## src/rtl/reg_bank_pipe_pkg.sv

```systemverilog
// rtl/reg_bank_pipe_pkg.sv - shared defaults for the reg_bank_pipe slice
// Purpose: default geometry of the register bank.
// Ports: none (package).
// Config macro: REG_BANK_PARITY_EN (consumed by the interface, stage and top).
package reg_bank_pipe_pkg;

  localparam int DEF_NUM_CH = 3;
  localparam int DEF_WIDTH  = 8;
  localparam int DEF_DEPTH  = 2;

endpackage

```

## src/rtl/reg_bank_pipe_if.sv

```systemverilog
// rtl/reg_bank_pipe_if.sv - handshake/data bundle between producer and reg_bank_pipe
// Purpose: groups the control, data and status signals of the register bank.
// Ports (signals): enable, flush, in_valid, ch_en[NUM_CH], d[NUM_CH*WIDTH] from the producer;
//   q[NUM_CH*WIDTH], out_valid [, q_par[NUM_CH]] from the bank.
// Config macro: REG_BANK_PARITY_EN adds q_par.
interface reg_bank_pipe_if
  import reg_bank_pipe_pkg::*;
#(
  parameter int NUM_CH = DEF_NUM_CH,
  parameter int WIDTH  = DEF_WIDTH
);

  logic                    enable;
  logic                    flush;
  logic                    in_valid;
  logic [NUM_CH-1:0]       ch_en;
  logic [NUM_CH*WIDTH-1:0] d;
  logic [NUM_CH*WIDTH-1:0] q;
  logic                    out_valid;

`ifdef REG_BANK_PARITY_EN
  logic [NUM_CH-1:0]       q_par;

  modport master (output enable, flush, in_valid, ch_en, d,
                  input  q, out_valid, q_par);
  modport slave  (input  enable, flush, in_valid, ch_en, d,
                  output q, out_valid, q_par);
`else
  modport master (output enable, flush, in_valid, ch_en, d,
                  input  q, out_valid);
  modport slave  (input  enable, flush, in_valid, ch_en, d,
                  output q, out_valid);
`endif

endinterface

```

## src/rtl/reg_bank_stage.sv

```systemverilog
// rtl/reg_bank_stage.sv - one pipeline stage of the register bank
// Purpose: holds NUM_CH lanes of WIDTH bits plus a valid bit (and per-lane parity).
// Ports: clk, rst_n (sync, active-low); load (advance), flush (clear valid);
//   vld_in, mask[NUM_CH] (lanes to capture), data_in -> data_out, vld_out;
//   par_in/par_out per lane when parity is built in.
// Config macro: REG_BANK_PARITY_EN adds the parity registers.
module reg_bank_stage
  import reg_bank_pipe_pkg::*;
#(
  parameter int NUM_CH = DEF_NUM_CH,
  parameter int WIDTH  = DEF_WIDTH
) (
  input  logic                    clk,
  input  logic                    rst_n,
  input  logic                    load,
  input  logic                    flush,
  input  logic                    vld_in,
  input  logic [NUM_CH-1:0]       mask,
  input  logic [NUM_CH*WIDTH-1:0] data_in,
`ifdef REG_BANK_PARITY_EN
  input  logic [NUM_CH-1:0]       par_in,
  output logic [NUM_CH-1:0]       par_out,
`endif
  output logic [NUM_CH*WIDTH-1:0] data_out,
  output logic                    vld_out
);

  logic [NUM_CH*WIDTH-1:0] data_q, data_d;
  logic                    vld_q, vld_d;
`ifdef REG_BANK_PARITY_EN
  logic [NUM_CH-1:0]       par_q, par_d;
`endif

  // Flush only kills the valid bit; data is left in place.
  always_comb begin
    data_d = data_q;
    vld_d  = vld_q;
`ifdef REG_BANK_PARITY_EN
    par_d  = par_q;
`endif
    if (flush) begin
      vld_d = 1'b0;
    end else if (load) begin
      vld_d = vld_in;
      for (int i = 0; i < NUM_CH; i++) begin
        if (mask[i]) begin
          data_d[i*WIDTH +: WIDTH] = data_in[i*WIDTH +: WIDTH];
`ifdef REG_BANK_PARITY_EN
          par_d[i] = par_in[i];
`endif
        end
      end
    end
  end

  always_ff @(posedge clk) begin
    if (!rst_n) begin
      data_q <= '0;
      vld_q  <= 1'b0;
`ifdef REG_BANK_PARITY_EN
      par_q  <= '0;
`endif
    end else begin
      data_q <= data_d;
      vld_q  <= vld_d;
`ifdef REG_BANK_PARITY_EN
      par_q  <= par_d;
`endif
    end
  end

  assign data_out = data_q;
  assign vld_out  = vld_q;
`ifdef REG_BANK_PARITY_EN
  assign par_out  = par_q;
`endif

endmodule

```

## src/rtl/reg_bank_pipe.sv

```systemverilog
// rtl/reg_bank_pipe.sv - parametrised multi-lane retiming register bank
// Purpose: NUM_CH lanes of WIDTH bits through DEPTH registered stages with per-stage valid,
//   per-lane load mask on stage 0, global stall and synchronous flush.
// Ports: clk, rst_n (sync, active-low); bus (reg_bank_pipe_if.slave): enable, flush,
//   in_valid, ch_en, d in; q, out_valid [, q_par] out, all straight from the last stage.
// Config macro: REG_BANK_PARITY_EN enables per-lane even parity carried with the data.
module reg_bank_pipe
  import reg_bank_pipe_pkg::*;
#(
  parameter int NUM_CH = DEF_NUM_CH,
  parameter int WIDTH  = DEF_WIDTH,
  parameter int DEPTH  = DEF_DEPTH
) (
  input logic             clk,
  input logic             rst_n,
  reg_bank_pipe_if.slave  bus
);

  localparam int NW = NUM_CH * WIDTH;

  // Index k is the input of stage k; index DEPTH is the last stage's output.
  logic [NW-1:0]     stg_data [DEPTH+1];
  logic [DEPTH:0]    stg_vld;
  logic [NUM_CH-1:0] first_mask;

  assign stg_data[0] = bus.d;
  assign stg_vld[0]  = bus.in_valid;
  // A bubble must not overwrite stage 0, so in_valid gates the lane mask.
  assign first_mask  = bus.in_valid ? bus.ch_en : '0;

`ifdef REG_BANK_PARITY_EN
  logic [NUM_CH-1:0] stg_par [DEPTH+1];
  logic [NUM_CH-1:0] d_par;

  always_comb begin
    d_par = '0;
    for (int i = 0; i < NUM_CH; i++) begin
      d_par[i] = ^bus.d[i*WIDTH +: WIDTH];
    end
  end

  assign stg_par[0] = d_par;
  assign bus.q_par  = stg_par[DEPTH];
`endif

  for (genvar k = 0; k < DEPTH; k++) begin : g_stage
    reg_bank_stage #(
      .NUM_CH (NUM_CH),
      .WIDTH  (WIDTH)
    ) u_stage (
      .clk      (clk),
      .rst_n    (rst_n),
      .load     (bus.enable),
      .flush    (bus.flush),
      .vld_in   (stg_vld[k]),
      // Later stages always take the whole word.
      .mask     ((k == 0) ? first_mask : {NUM_CH{1'b1}}),
      .data_in  (stg_data[k]),
`ifdef REG_BANK_PARITY_EN
      .par_in   (stg_par[k]),
      .par_out  (stg_par[k+1]),
`endif
      .data_out (stg_data[k+1]),
      .vld_out  (stg_vld[k+1])
    );
  end

  assign bus.q         = stg_data[DEPTH];
  assign bus.out_valid = stg_vld[DEPTH];

endmodule

```

## src/flat_wrapper.sv

```systemverilog
// flat-port wrapper written by rule: the top's interface ports become plain ports
module reg_bank_pipe_flat import reg_bank_pipe_pkg::*;
#(
  parameter int NUM_CH = DEF_NUM_CH,
  parameter int WIDTH  = DEF_WIDTH,
  parameter int DEPTH  = DEF_DEPTH
)
  (clk, rst_n, bus_enable, bus_flush, bus_in_valid, bus_ch_en, bus_d, bus_q, bus_out_valid);
  reg_bank_pipe_if #(.NUM_CH(NUM_CH), .WIDTH(WIDTH)) bus_i ();
  input logic clk;
  input logic rst_n;
  input wire logic [$bits(bus_i.enable)-1:0] bus_enable;
  input wire logic [$bits(bus_i.flush)-1:0] bus_flush;
  input wire logic [$bits(bus_i.in_valid)-1:0] bus_in_valid;
  input wire logic [$bits(bus_i.ch_en)-1:0] bus_ch_en;
  input wire logic [$bits(bus_i.d)-1:0] bus_d;
  output wire logic [$bits(bus_i.q)-1:0] bus_q;
  output wire logic [$bits(bus_i.out_valid)-1:0] bus_out_valid;
  assign bus_i.enable = bus_enable;
  assign bus_i.flush = bus_flush;
  assign bus_i.in_valid = bus_in_valid;
  assign bus_i.ch_en = bus_ch_en;
  assign bus_i.d = bus_d;
  assign bus_q = bus_i.q;
  assign bus_out_valid = bus_i.out_valid;
  reg_bank_pipe #(.NUM_CH(NUM_CH), .WIDTH(WIDTH), .DEPTH(DEPTH)) u_core (.clk(clk), .rst_n(rst_n), .bus(bus_i));
endmodule
```

## config.mk

```make
export PLATFORM = ihp-sg13g2
export DESIGN_NAME = reg_bank_pipe_flat
export DESIGN_NICKNAME = d
export VERILOG_FILES = /design/src/rtl/reg_bank_pipe_pkg.sv /design/src/rtl/reg_bank_pipe_if.sv /design/src/rtl/reg_bank_stage.sv /design/src/rtl/reg_bank_pipe.sv /design/src/flat_wrapper.sv
export SDC_FILE = /design/constraint.sdc
export NUM_CORES = 1
export LEC_CHECK = 0
export BUFFER_PORTS_ARGS = -buffer_cell sg13g2_buf_4
export CAP_MARGIN = 30
export CORE_MARGIN = 18
export CORE_UTILIZATION = 48
export CTS_CLUSTER_SIZE = 6
export DETAILED_ROUTE_END_ITERATION = 12
export PLACE_DENSITY = 0.84
export SYNTH_ARGS = -nofsm -noshare
export SYNTH_HDL_FRONTEND = slang
export SYNTH_SLANG_ARGS = --single-unit
```

## constraint.sdc

```tcl
create_clock -name clk -period 1.3 [get_ports clk]
set_input_delay 0 -clock clk [delete_from_list [all_inputs] [get_ports clk]]
set_output_delay 0 -clock clk [all_outputs]
set_load 0.05 [all_outputs]
```

== Word-level counts from Yosys, hierarchy flattened ==
Cells that the tools add are included.
Widths: inputs -> output; s select.

* Register bits after elaboration: 50
* Input port bits: 32
* Output and inout bits: 25
* Logic and storage cells: 14

* Multiplexer cells: 1
* Bitwise operators: 2
* Reductions and logical operators: 5

{| class="wikitable"
|+ Operator list
! cell !! number
|-
| $reduce_and 3->1 || 3
|-
| $mux 3 || 1
|-
| $not 1->1 || 2
|-
| $reduce_and 2->1 || 1
|-
| $reduce_or 2->1 || 1
|}

== Longest topological paths before layout ==
Gate-level depths: netlist of run 1.

* Depth in word-level cells: 2
* Depth in mapped cells: 5
* Gate-level depth less buffers: 3

== Modules after synthesis ==
From an unflattened synthesis of run 1, not the netlist that was laid out.

* Cell total of the unflattened synthesis: 232
* Area, all modules: 4755.5 um^2

{| class="wikitable"
|+ Modules (own cells, without submodules)
! module !! instances !! cells an instance !! area an instance (um^2) !! seq. area each (um^2)
|-
| reg_bank_stage || 2 || 114 || 2360.5 || 1224.7
|-
| reg_bank_pipe || 1 || 4 || 34.5 || 0.0
|}

== Worst setup path before layout of run 1 ==
OpenSTA, ideal clock, no wires.

* Path type: input to register
* Start point: input bus_enable
* End point: register u_core.g_stage[0].u_stage.data_q[0]
* Setup time: 0.122 ns
* Data arrival time: 0.526 ns
* Data required time: 1.178 ns
* Path slack: 0.652 ns
* Stages: 3
* Path buffers: 0
* Cells stage by stage: nand2_2 nor3_2 mux2_1

* Longest elaborated chain between the ends: 1

{| class="wikitable"
|+ RTL lines
! what !! line !! source
|-
| start, declared || flat_wrapper.sv:12 || <nowiki>input wire logic [$bits(bus_i.enable)-1:0] bus_enable;</nowiki>
|-
| $reduce_and 3->1 (no line) || -- ||
|-
| end signal, assigned || reg_bank_stage.sv:64 || <nowiki>data_q <= data_d;</nowiki>
|-
| end, declared || reg_bank_stage.sv:28 || <nowiki>logic [NUM_CH*WIDTH-1:0] data_q, data_d;</nowiki>
|}

No other way between the ends.
A chain may end at the register's enable or synchronous reset.

== Worst setup path after layout of run 1 ==
* Start point: input bus_enable
* End point: register u_core.g_stage[1].u_stage.data_q[9]

* Longest elaborated chain between the ends: 1

{| class="wikitable"
|+ RTL lines
! what !! line
|-
| $reduce_and 2->1 (no line) || --
|-
| end signal, assigned || reg_bank_stage.sv:64
|-
| end, declared || reg_bank_stage.sv:28
|}

No other way between the ends.

==> qor.yml, run 1 <==
clock_network:
  cts.repair.resized: 0
  tritoncts_num_sinks: 50
  cts-htree-levels: 3
  cts_buffers: 9
  cts-root-buf: "buf_4"
  clkTransAtPathRegs_ps: 50
  tritoncts: "done"
  cts_buffer_depth: 2
  clk_latency_ps: 240
global_routing:
  grt_first_pass_wirelength_um: 10900
  grt-ovfl-total: 0
  grt_max_degree: 9
  grt.total_usage_pct: 5.95
  grt_pass1_vias: 1664
  grt_antenna_before_repair: 0
run_status:
  status: "complete, no violations"
logic_synthesis:
  synth_seq_cells: 50
  ys_dominant_reg_cell: "dfrbpq_1"
  sequential_element_share_of_the_synthesized_area_pct: 57.7
  mapped_area_sq_mm: 0.00424
  synthTopCellsByArea: "dfrbpq_1 58%, mux2_1 21%, and2_1 15%"
  post-synth-top-area-fraction_pct: 57.7
  synth.yosys.warnings: 1
  yosys.cell_count.top_type: "and2_1"
  synth.cells.most_frequent: "72 x and2_1, 50 x dfrbpq_1, 48 x mux2_1"
  synth.avg_cell_area_sq_um: 21.6
  synth.largest_area_cell: "dfrbpq_1"
  synth_cell_type_count: 15
  synthesized_instance_count: 196
worst_setup_path:
  rr_startpoint: "u_core.g_stage[0].u_stage.vld_out$_SDFFE_PP0P_"
  timing.critical_path.cells: "dlygate4sd3_1, buf_4, nor2b_1, buf_8, buf_8, mux2_1, and2_1"
  cp_num_buf_inv: 4
  worst-r2r-cell-count: 3
  kind_of_cell_adding_the_most_delay_to_the_critical_path: "buffers and inverters"
  critPathKind: "in2reg"
  startpoint_type: "input pin"
  timing.critical_path.slowest_stage_cell: "dlygate4sd3_1"
  most_repeated_library_cell_on_the_critical_path: "buf_8"
  crit_required_ps: 1430
  critPathMaxStageDelay_ps: 350
  crit_arrival_ps: 1190
  path_depth: 7
  critPathCaptureType: "register"
  timing.critical_path.fanout_max: 8
  critical_path.startpoint: "bus_enable"
sta:
  max_slew_margin_pct: 84.3
  finalMaxSlewViolations: 0
  clock.fmax_mhz: 938
  worst_slack_ps: 234
  totalNegativeSetupSlack_ps: 0
  max_fanout_violation_count: 0
  grt_setup_unrepaired: "no"
  finalCritPeriodShare_pct: 82.0
  final.setup_skew_ps: 3.55
  setup_violations: 0
  hold_violations: 0
  worst_pin_slew_ps: 395
  final_period_minus_worst_setup_slack_ps: 1070
floorplanning:
  fp.dieH_um: 130
  floorplan.core_area_sq_mm: 0.00849
  die_x_um: 130
  die_area_sq_mm: 0.0169
  placementRows: 24
  pin_count: 57
  initial_core_utilization_pct: 50.0
  tapCellCount: 0
detailed_routing:
  ant_nets: 0
  via_per_inst: 4.60
  finalWirelength_um: 7220
  metal4_length_um: 32
  metal2_length_um: 4230
  metal3_wirelength_from_detailed_routing_um: 2960
  route.detailed.wl_per_inst_um: 21.2
  drtIter0Drc: 50
  drcViolationCount: 0
  vias: 1570
  drt_pre_antenna_iters: 4
finish:
  share_of_cells_above_drive_strength_1_pct: 21.1
  diodes: 0
  final_core_utilization_pct: 69.9
  layout-area-overhead-vs-synth_pct: 39.9
  layout_nets: 369
flow_run:
  maxCapViolCount: 0
power:
  cellPowerDensity_mw_per_mm2: 497
  power.ir.vdd_worst_mv: 4.60
  p_leak_nw: 203
placement:
  detailed_place_hpwl_um: 5450
  gpl.final_weighted_congestion: 0.507
  place_ws_ps: 364
  io_buffer_count: 56
hold_path:
  timing.hold.worst.class: "in2reg"
  worstHoldStart: "bus_d[23]"
  worst_hold_path_cell_count: 3
-- area by class of cell --
cell class / count / area [sq um]
fillers: 403 / 2560
flip-flops and latches: 50 / 2450
multi-input cells: 131 / 1650
repair buffers: 92 / 1300
tie cells: 50 / 363
clock buffers: 9 / 131
clock inverters: 6 / 32.7
inverters: 3 / 16.3
-- timing repair --
item | in CTS | in global routing
hold buffers | 5 | 14
setup buffers | 0 | 0
endpoints found under the hold margin | 3 | 14
-- logic make-up after synthesis --
group | after synthesis | synth area share, %
AND/OR/NAND/NOR | 81 | 17.8
flip-flops | 50 | 57.7
multiplexers | 48 | 20.5
buffers and inverters | 14 | 3.29
AO/OA/AOI/OAI | 2 | 0.428
other | 1 | 0.171
-- per-layer routing --
layer	vias to the layer above	GRT usage (%)	part of all wire, %
Metal1	915	-	-
Metal2	645	15.4	59
Metal3	10	9.16	41
Metal4	0	0	0.44
Metal5	-	0	0
-- placed cells by master, fill, tap and decap left out --
cell type	count
a21oi_1	2
nor3_2	3
mux2_1	48
dlygate4sd3_1	19
tiehi	50
and2_1	72
nor2b_1	1
buf_4	65
buf_1	14
inv_1	9
dfrbpq_1	50
nand2_2	1
buf_8	3
nand2_1	1
nand2b_1	3
-- where the power goes --
group          switching, W  internal [W]
Sequential       0.00000666       0.00210
Clock              0.000339      0.000269
Combinational     0.0000899      0.000143
Total              0.000436       0.00251
-- worst register-to-register path: stages, from the launching register on --
cell           delay (ps)
dfrbpq_1              200
nand2b_1               70
a21oi_1                70
dlygate4sd3_1         370
-- final timing paths --
| kind | slack [ps] | end |
|---|---|---|
| max | 230 | u_core.g_stage[1].u_stage.data_out[9]$_SDFFE_PN0P_ |
| max reg2reg | 480 | u_core.g_stage[0].u_stage.vld_out$_SDFFE_PP0P_ |
| min | 20 | u_core.g_stage[0].u_stage.data_out[23]$_SDFFE_PN0P_ |
| min reg2reg | 380 | u_core.g_stage[0].u_stage.data_out[21]$_SDFFE_PN0P_ |
-- flip-flops by register name, indices dropped and copies added, names as in the netlist --
signal                           count
u_core.g_stage.u_stage.data_out     48
u_core.g_stage.u_stage.vld_out       2
-- through the flow --
step	hold WS, ps	std cells	cell area (sq um)	total power [W]
final	21.4	341	5930	0.00295
after global routing	0.0484	341	5930	0.00305
after CTS	4.75	327	5700	0.00294
after detailed placement	183	307	5460	0.00233
after global placement	182	307	5460	0.00233
after floorplan	105	245	4600	0.00225
Note: power is estimated with default switching activity, not from simulation.
==> run 2: changes to the inputs <==
Settings changed: ABC_AREA set to 1.
Clock period 1.3 ns to 1.1 ns, I/O delays scaled along.
==> qor.yml, run 2 <==
logic_synthesis:
  ys_dominant_reg_cell: "dfrbpq_1"
  synth_simple_gate_area_share_pct: 20.9  # +3.0 points
  mapped_area_sq_mm: 0.00439  # +3.5%
  synthesized_instance_count: 274  # +40%
  synth_cell_type_count: 16  # +1
  synth.largest_area_cell: "dfrbpq_1"
  synth.yosys.warnings: 1  # unchanged
  synth.avg_cell_area_sq_um: 16.0  # -26%
  post-synth-top-area-fraction_pct: 55.8  # -2.0 points
  synthTopCellsByArea: "dfrbpq_1 56%, nand2_1 8.6%, inv_1 6.1%"
  dominant_combinational_cell_family_by_area_after_synthesis: "simple AND/OR/NAND/NOR gates"
  sequential_element_share_of_the_synthesized_area_pct: 55.8  # -2.0 points
  yosys.cell_count.top_type: "nand2_1"
  synth-compound-area-share_pct: 10.3  # +9.9 points
  synth_xor_area_share_pct: 0  # unchanged
  synth_seq_cells: 50  # unchanged
  synth.cells.most_frequent: "52 x nand2_1, 50 x dfrbpq_1, 49 x inv_1"
  muxShareOfSynthArea_pct: 0  # -21 points
global_routing:
  grt_pass1_vias: 1975  # +19%
  grt_antenna_before_repair: 0  # unchanged
  grt-ovfl-total: 0  # unchanged
  grt_first_pass_wirelength_um: 11900  # +9.7%
  grt_max_degree: 9  # unchanged
  grt.total_usage_pct: 6.23  # +0.28 points
worst_setup_path:
  rr_startpoint: "u_core.g_stage[0].u_stage.data_out[15]$_SDFFE_PN0P_"
  crit_required_ps: 1210  # -220 ps
  most_repeated_library_cell_on_the_critical_path: "buf_2"
  r2r-end: "u_core.g_stage[0].u_stage.data_out[15]$_SDFFE_PN0P_"
  ff_to_ff_setup_slack_ps: 610  # +130 ps
  timing.critical_path.cells: "dlygate4sd3_1, buf_4, inv_1, nor2_2, buf_2, buf_2, o21ai_1, a21oi_1"
  timing.critical_path.slowest_stage_cell: "dlygate4sd3_1"
  worst-r2r-cell-count: 3  # unchanged
  crit_arrival_ps: 1090  # -100 ps
  cp_num_buf_inv: 5  # +1
  kind_of_cell_adding_the_most_delay_to_the_critical_path: "buffers and inverters"
  timing.critical_path.fanout_max: 8  # unchanged
  startpoint_type: "input pin"
  critPathKind: "in2reg"
  critPathMaxStageDelay_ps: 350  # about the same
  critPathCaptureType: "register"
run_status:
  status: "complete, no violations"
power:
  cellPowerDensity_mw_per_mm2: 650  # +31%
  post-layout-total-power_w: 0.00370  # +26%
  p_leak_nw: 235  # +16%
  power.ir.vdd_worst_mv: 8.08  # +75%
hold_path:
  worst_hold_path_cell_count: 4  # +1
  worstHoldStart: "bus_ch_en[2]"
  sink_of_the_worst_hold_path: "u_core.g_stage[0].u_stage.data_out[18]$_SDFFE_PN0P_"
  timing.hold.worst.class: "in2reg"
clock_network:
  clkTransAtPathRegs_ps: 50  # about the same
  cts-root-buf: "buf_4"
  clk_latency_ps: 230  # about the same
  tritoncts: "done"
  tritoncts_num_sinks: 50  # unchanged
  cts.repair.resized: 0  # unchanged
  cts_buffers: 9  # unchanged
  cts_buffer_depth: 2  # unchanged
  cts-htree-levels: 3  # unchanged
finish:
  fin_area_sq_mm: 0.00570  # -4.0%
  layout.cells.most_common: "buf_4"
  layout-area-overhead-vs-synth_pct: 29.8
  fill_cells: 485  # +20%
  diodes: 0  # unchanged
  layout_nets: 433  # +17%
  largest_reg_flops: 48  # unchanged
  share_of_cells_above_drive_strength_1_pct: 22.0  # +0.86 points
  layout.cells.most_common_list: "65 x buf_4, 55 x inv_1, 52 x nand2_1, 50 x dfrbpq_1, 50 x tiehi"
placement:
  place_area_sq_mm: 0.00545  # -0.13%
  gpl.final_weighted_congestion: 0.502  # -0.81%
  place_ws_ps: 263  # -101 ps
  io_buffer_count: 56  # unchanged
  detailed_place_hpwl_um: 5950  # +9.2%
floorplanning:
  initial_core_utilization_pct: 48.9  # -1.1 points
  placementRows: 25  # +4.2%
  die_area_sq_mm: 0.0173  # +2.5%
  tapCellCount: 0  # unchanged
  pin_count: 57  # unchanged
  floorplan.core_area_sq_mm: 0.00898  # +5.8%
  die_x_um: 132  # +1.3%
  fp.dieH_um: 132  # +1.3%
sta:
  worst_slack_ps: 117  # -117 ps
  max_slew_margin_pct: 93.7  # +9.4 points
  grt_setup_unrepaired: "no"
  final_period_minus_worst_setup_slack_ps: 983
  totalNegativeSetupSlack_ps: 0  # unchanged
  final.setup_skew_ps: 4.47  # +0.917 ps
  clock.fmax_mhz: 1020
  finalMaxSlewViolations: 0  # unchanged
  max_fanout_violation_count: 0  # unchanged
  setup_violations: 0  # unchanged
  fin_worst_hold_slack_ps: 15.6  # -5.84 ps
  worst_pin_slew_ps: 158  # -236 ps
  finalCritPeriodShare_pct: 89.4
  hold_violations: 0  # unchanged
detailed_routing:
  drcViolationCount: 0  # unchanged
  route.detailed.wl_per_inst_um: 18.3  # -14%
  ant_nets: 0  # unchanged
  drtIter0Drc: 101  # +100%
  metal2_length_um: 4100  # -2.9%
  vias: 1880  # +20%
  drt_pre_antenna_iters: 4  # unchanged
  metal3_wirelength_from_detailed_routing_um: 3130  # +5.7%
  finalWirelength_um: 7410  # +2.5%
  via_per_inst: 4.64  # +0.82%
  metal4_length_um: 168  # +430%
flow_run:
  maxCapViolCount: 0  # unchanged
## run 2: cell type report
| type | count | area [sq um] | area share (%) |
|---|---|---|---|
| inverters | 50 | 278 | 4.87 |
| repair buffers | 84 | 1070 | 18.9 |
| clock buffers | 9 | 131 | 2.29 |
| clock inverters | 6 | 32.7 | 0.573 |
| multi-input cells | 156 | 1370 | 24.0 |
| flip-flops and latches | 50 | 2450 | 43.0 |
| tie cells | 50 | 363 | 6.37 |
## run 2: timing repair
action | 4_1_cts | 5_1_grt
hold buffers | 5 | 0
hold endpoints to repair | 7 | 0
setup buffers | 0 | 0
## run 2: layer usage
layer,part of all wire [%],vias up,GRT usage (%)
Metal3,42,19,9.29
Metal1,-,1093,-
Metal2,55,768,16.2
Metal4,2.3,0,0.411
Metal5,0,-,0
## run 2: worst min-delay path, cell delays in order
cell and delay (ps):
buf_4 70, nand3_1 80, nand2_1 40, nor2b_1 30
## run 2: stage by stage
stage               cells  util (%)
floorplan             323         -
global placement      385      60.7
detailed placement    385      60.7
CTS                   405      63.4
global route          405      63.4
finish                405      63.4
## run 2: how the worst max path moves through the flow
stage,startpoint,to,cells past startpoint
finish,bus_enable,u_core.g_stage[1].u_stage.data_out[19]$_SDFFE_PN0P_,8
global placement,bus_enable,u_core.g_stage[0].u_stage.data_out[21]$_SDFFE_PN0P_,8
CTS,bus_enable,u_core.g_stage[1].u_stage.data_out[19]$_SDFFE_PN0P_,8
detailed placement,bus_enable,u_core.g_stage[0].u_stage.data_out[15]$_SDFFE_PN0P_,8
global route,bus_flush,u_core.g_stage[0].u_stage.data_out[22]$_SDFFE_PN0P_,9
floorplan,u_core.g_stage[1].u_stage.data_out[0]$_SDFFE_PN0P_,u_core.g_stage[1].u_stage.data_out[0]$_SDFFE_PN0P_,2
## run 2: logic make-up (layout without fill, tap and decap cells)
group | Yosys count | after routing
DFF | 50 | 50
buffers and inverters | 67 | 149
AOI/OAI and AO/OA | 50 | 50
other | 1 | 50
and+or+nand+nor | 106 | 106
## run 2: report_power, final
part           internal [W]  switching, W
Combinational      0.000186      0.000232
Clock              0.000318      0.000390
Sequential          0.00255     0.0000258
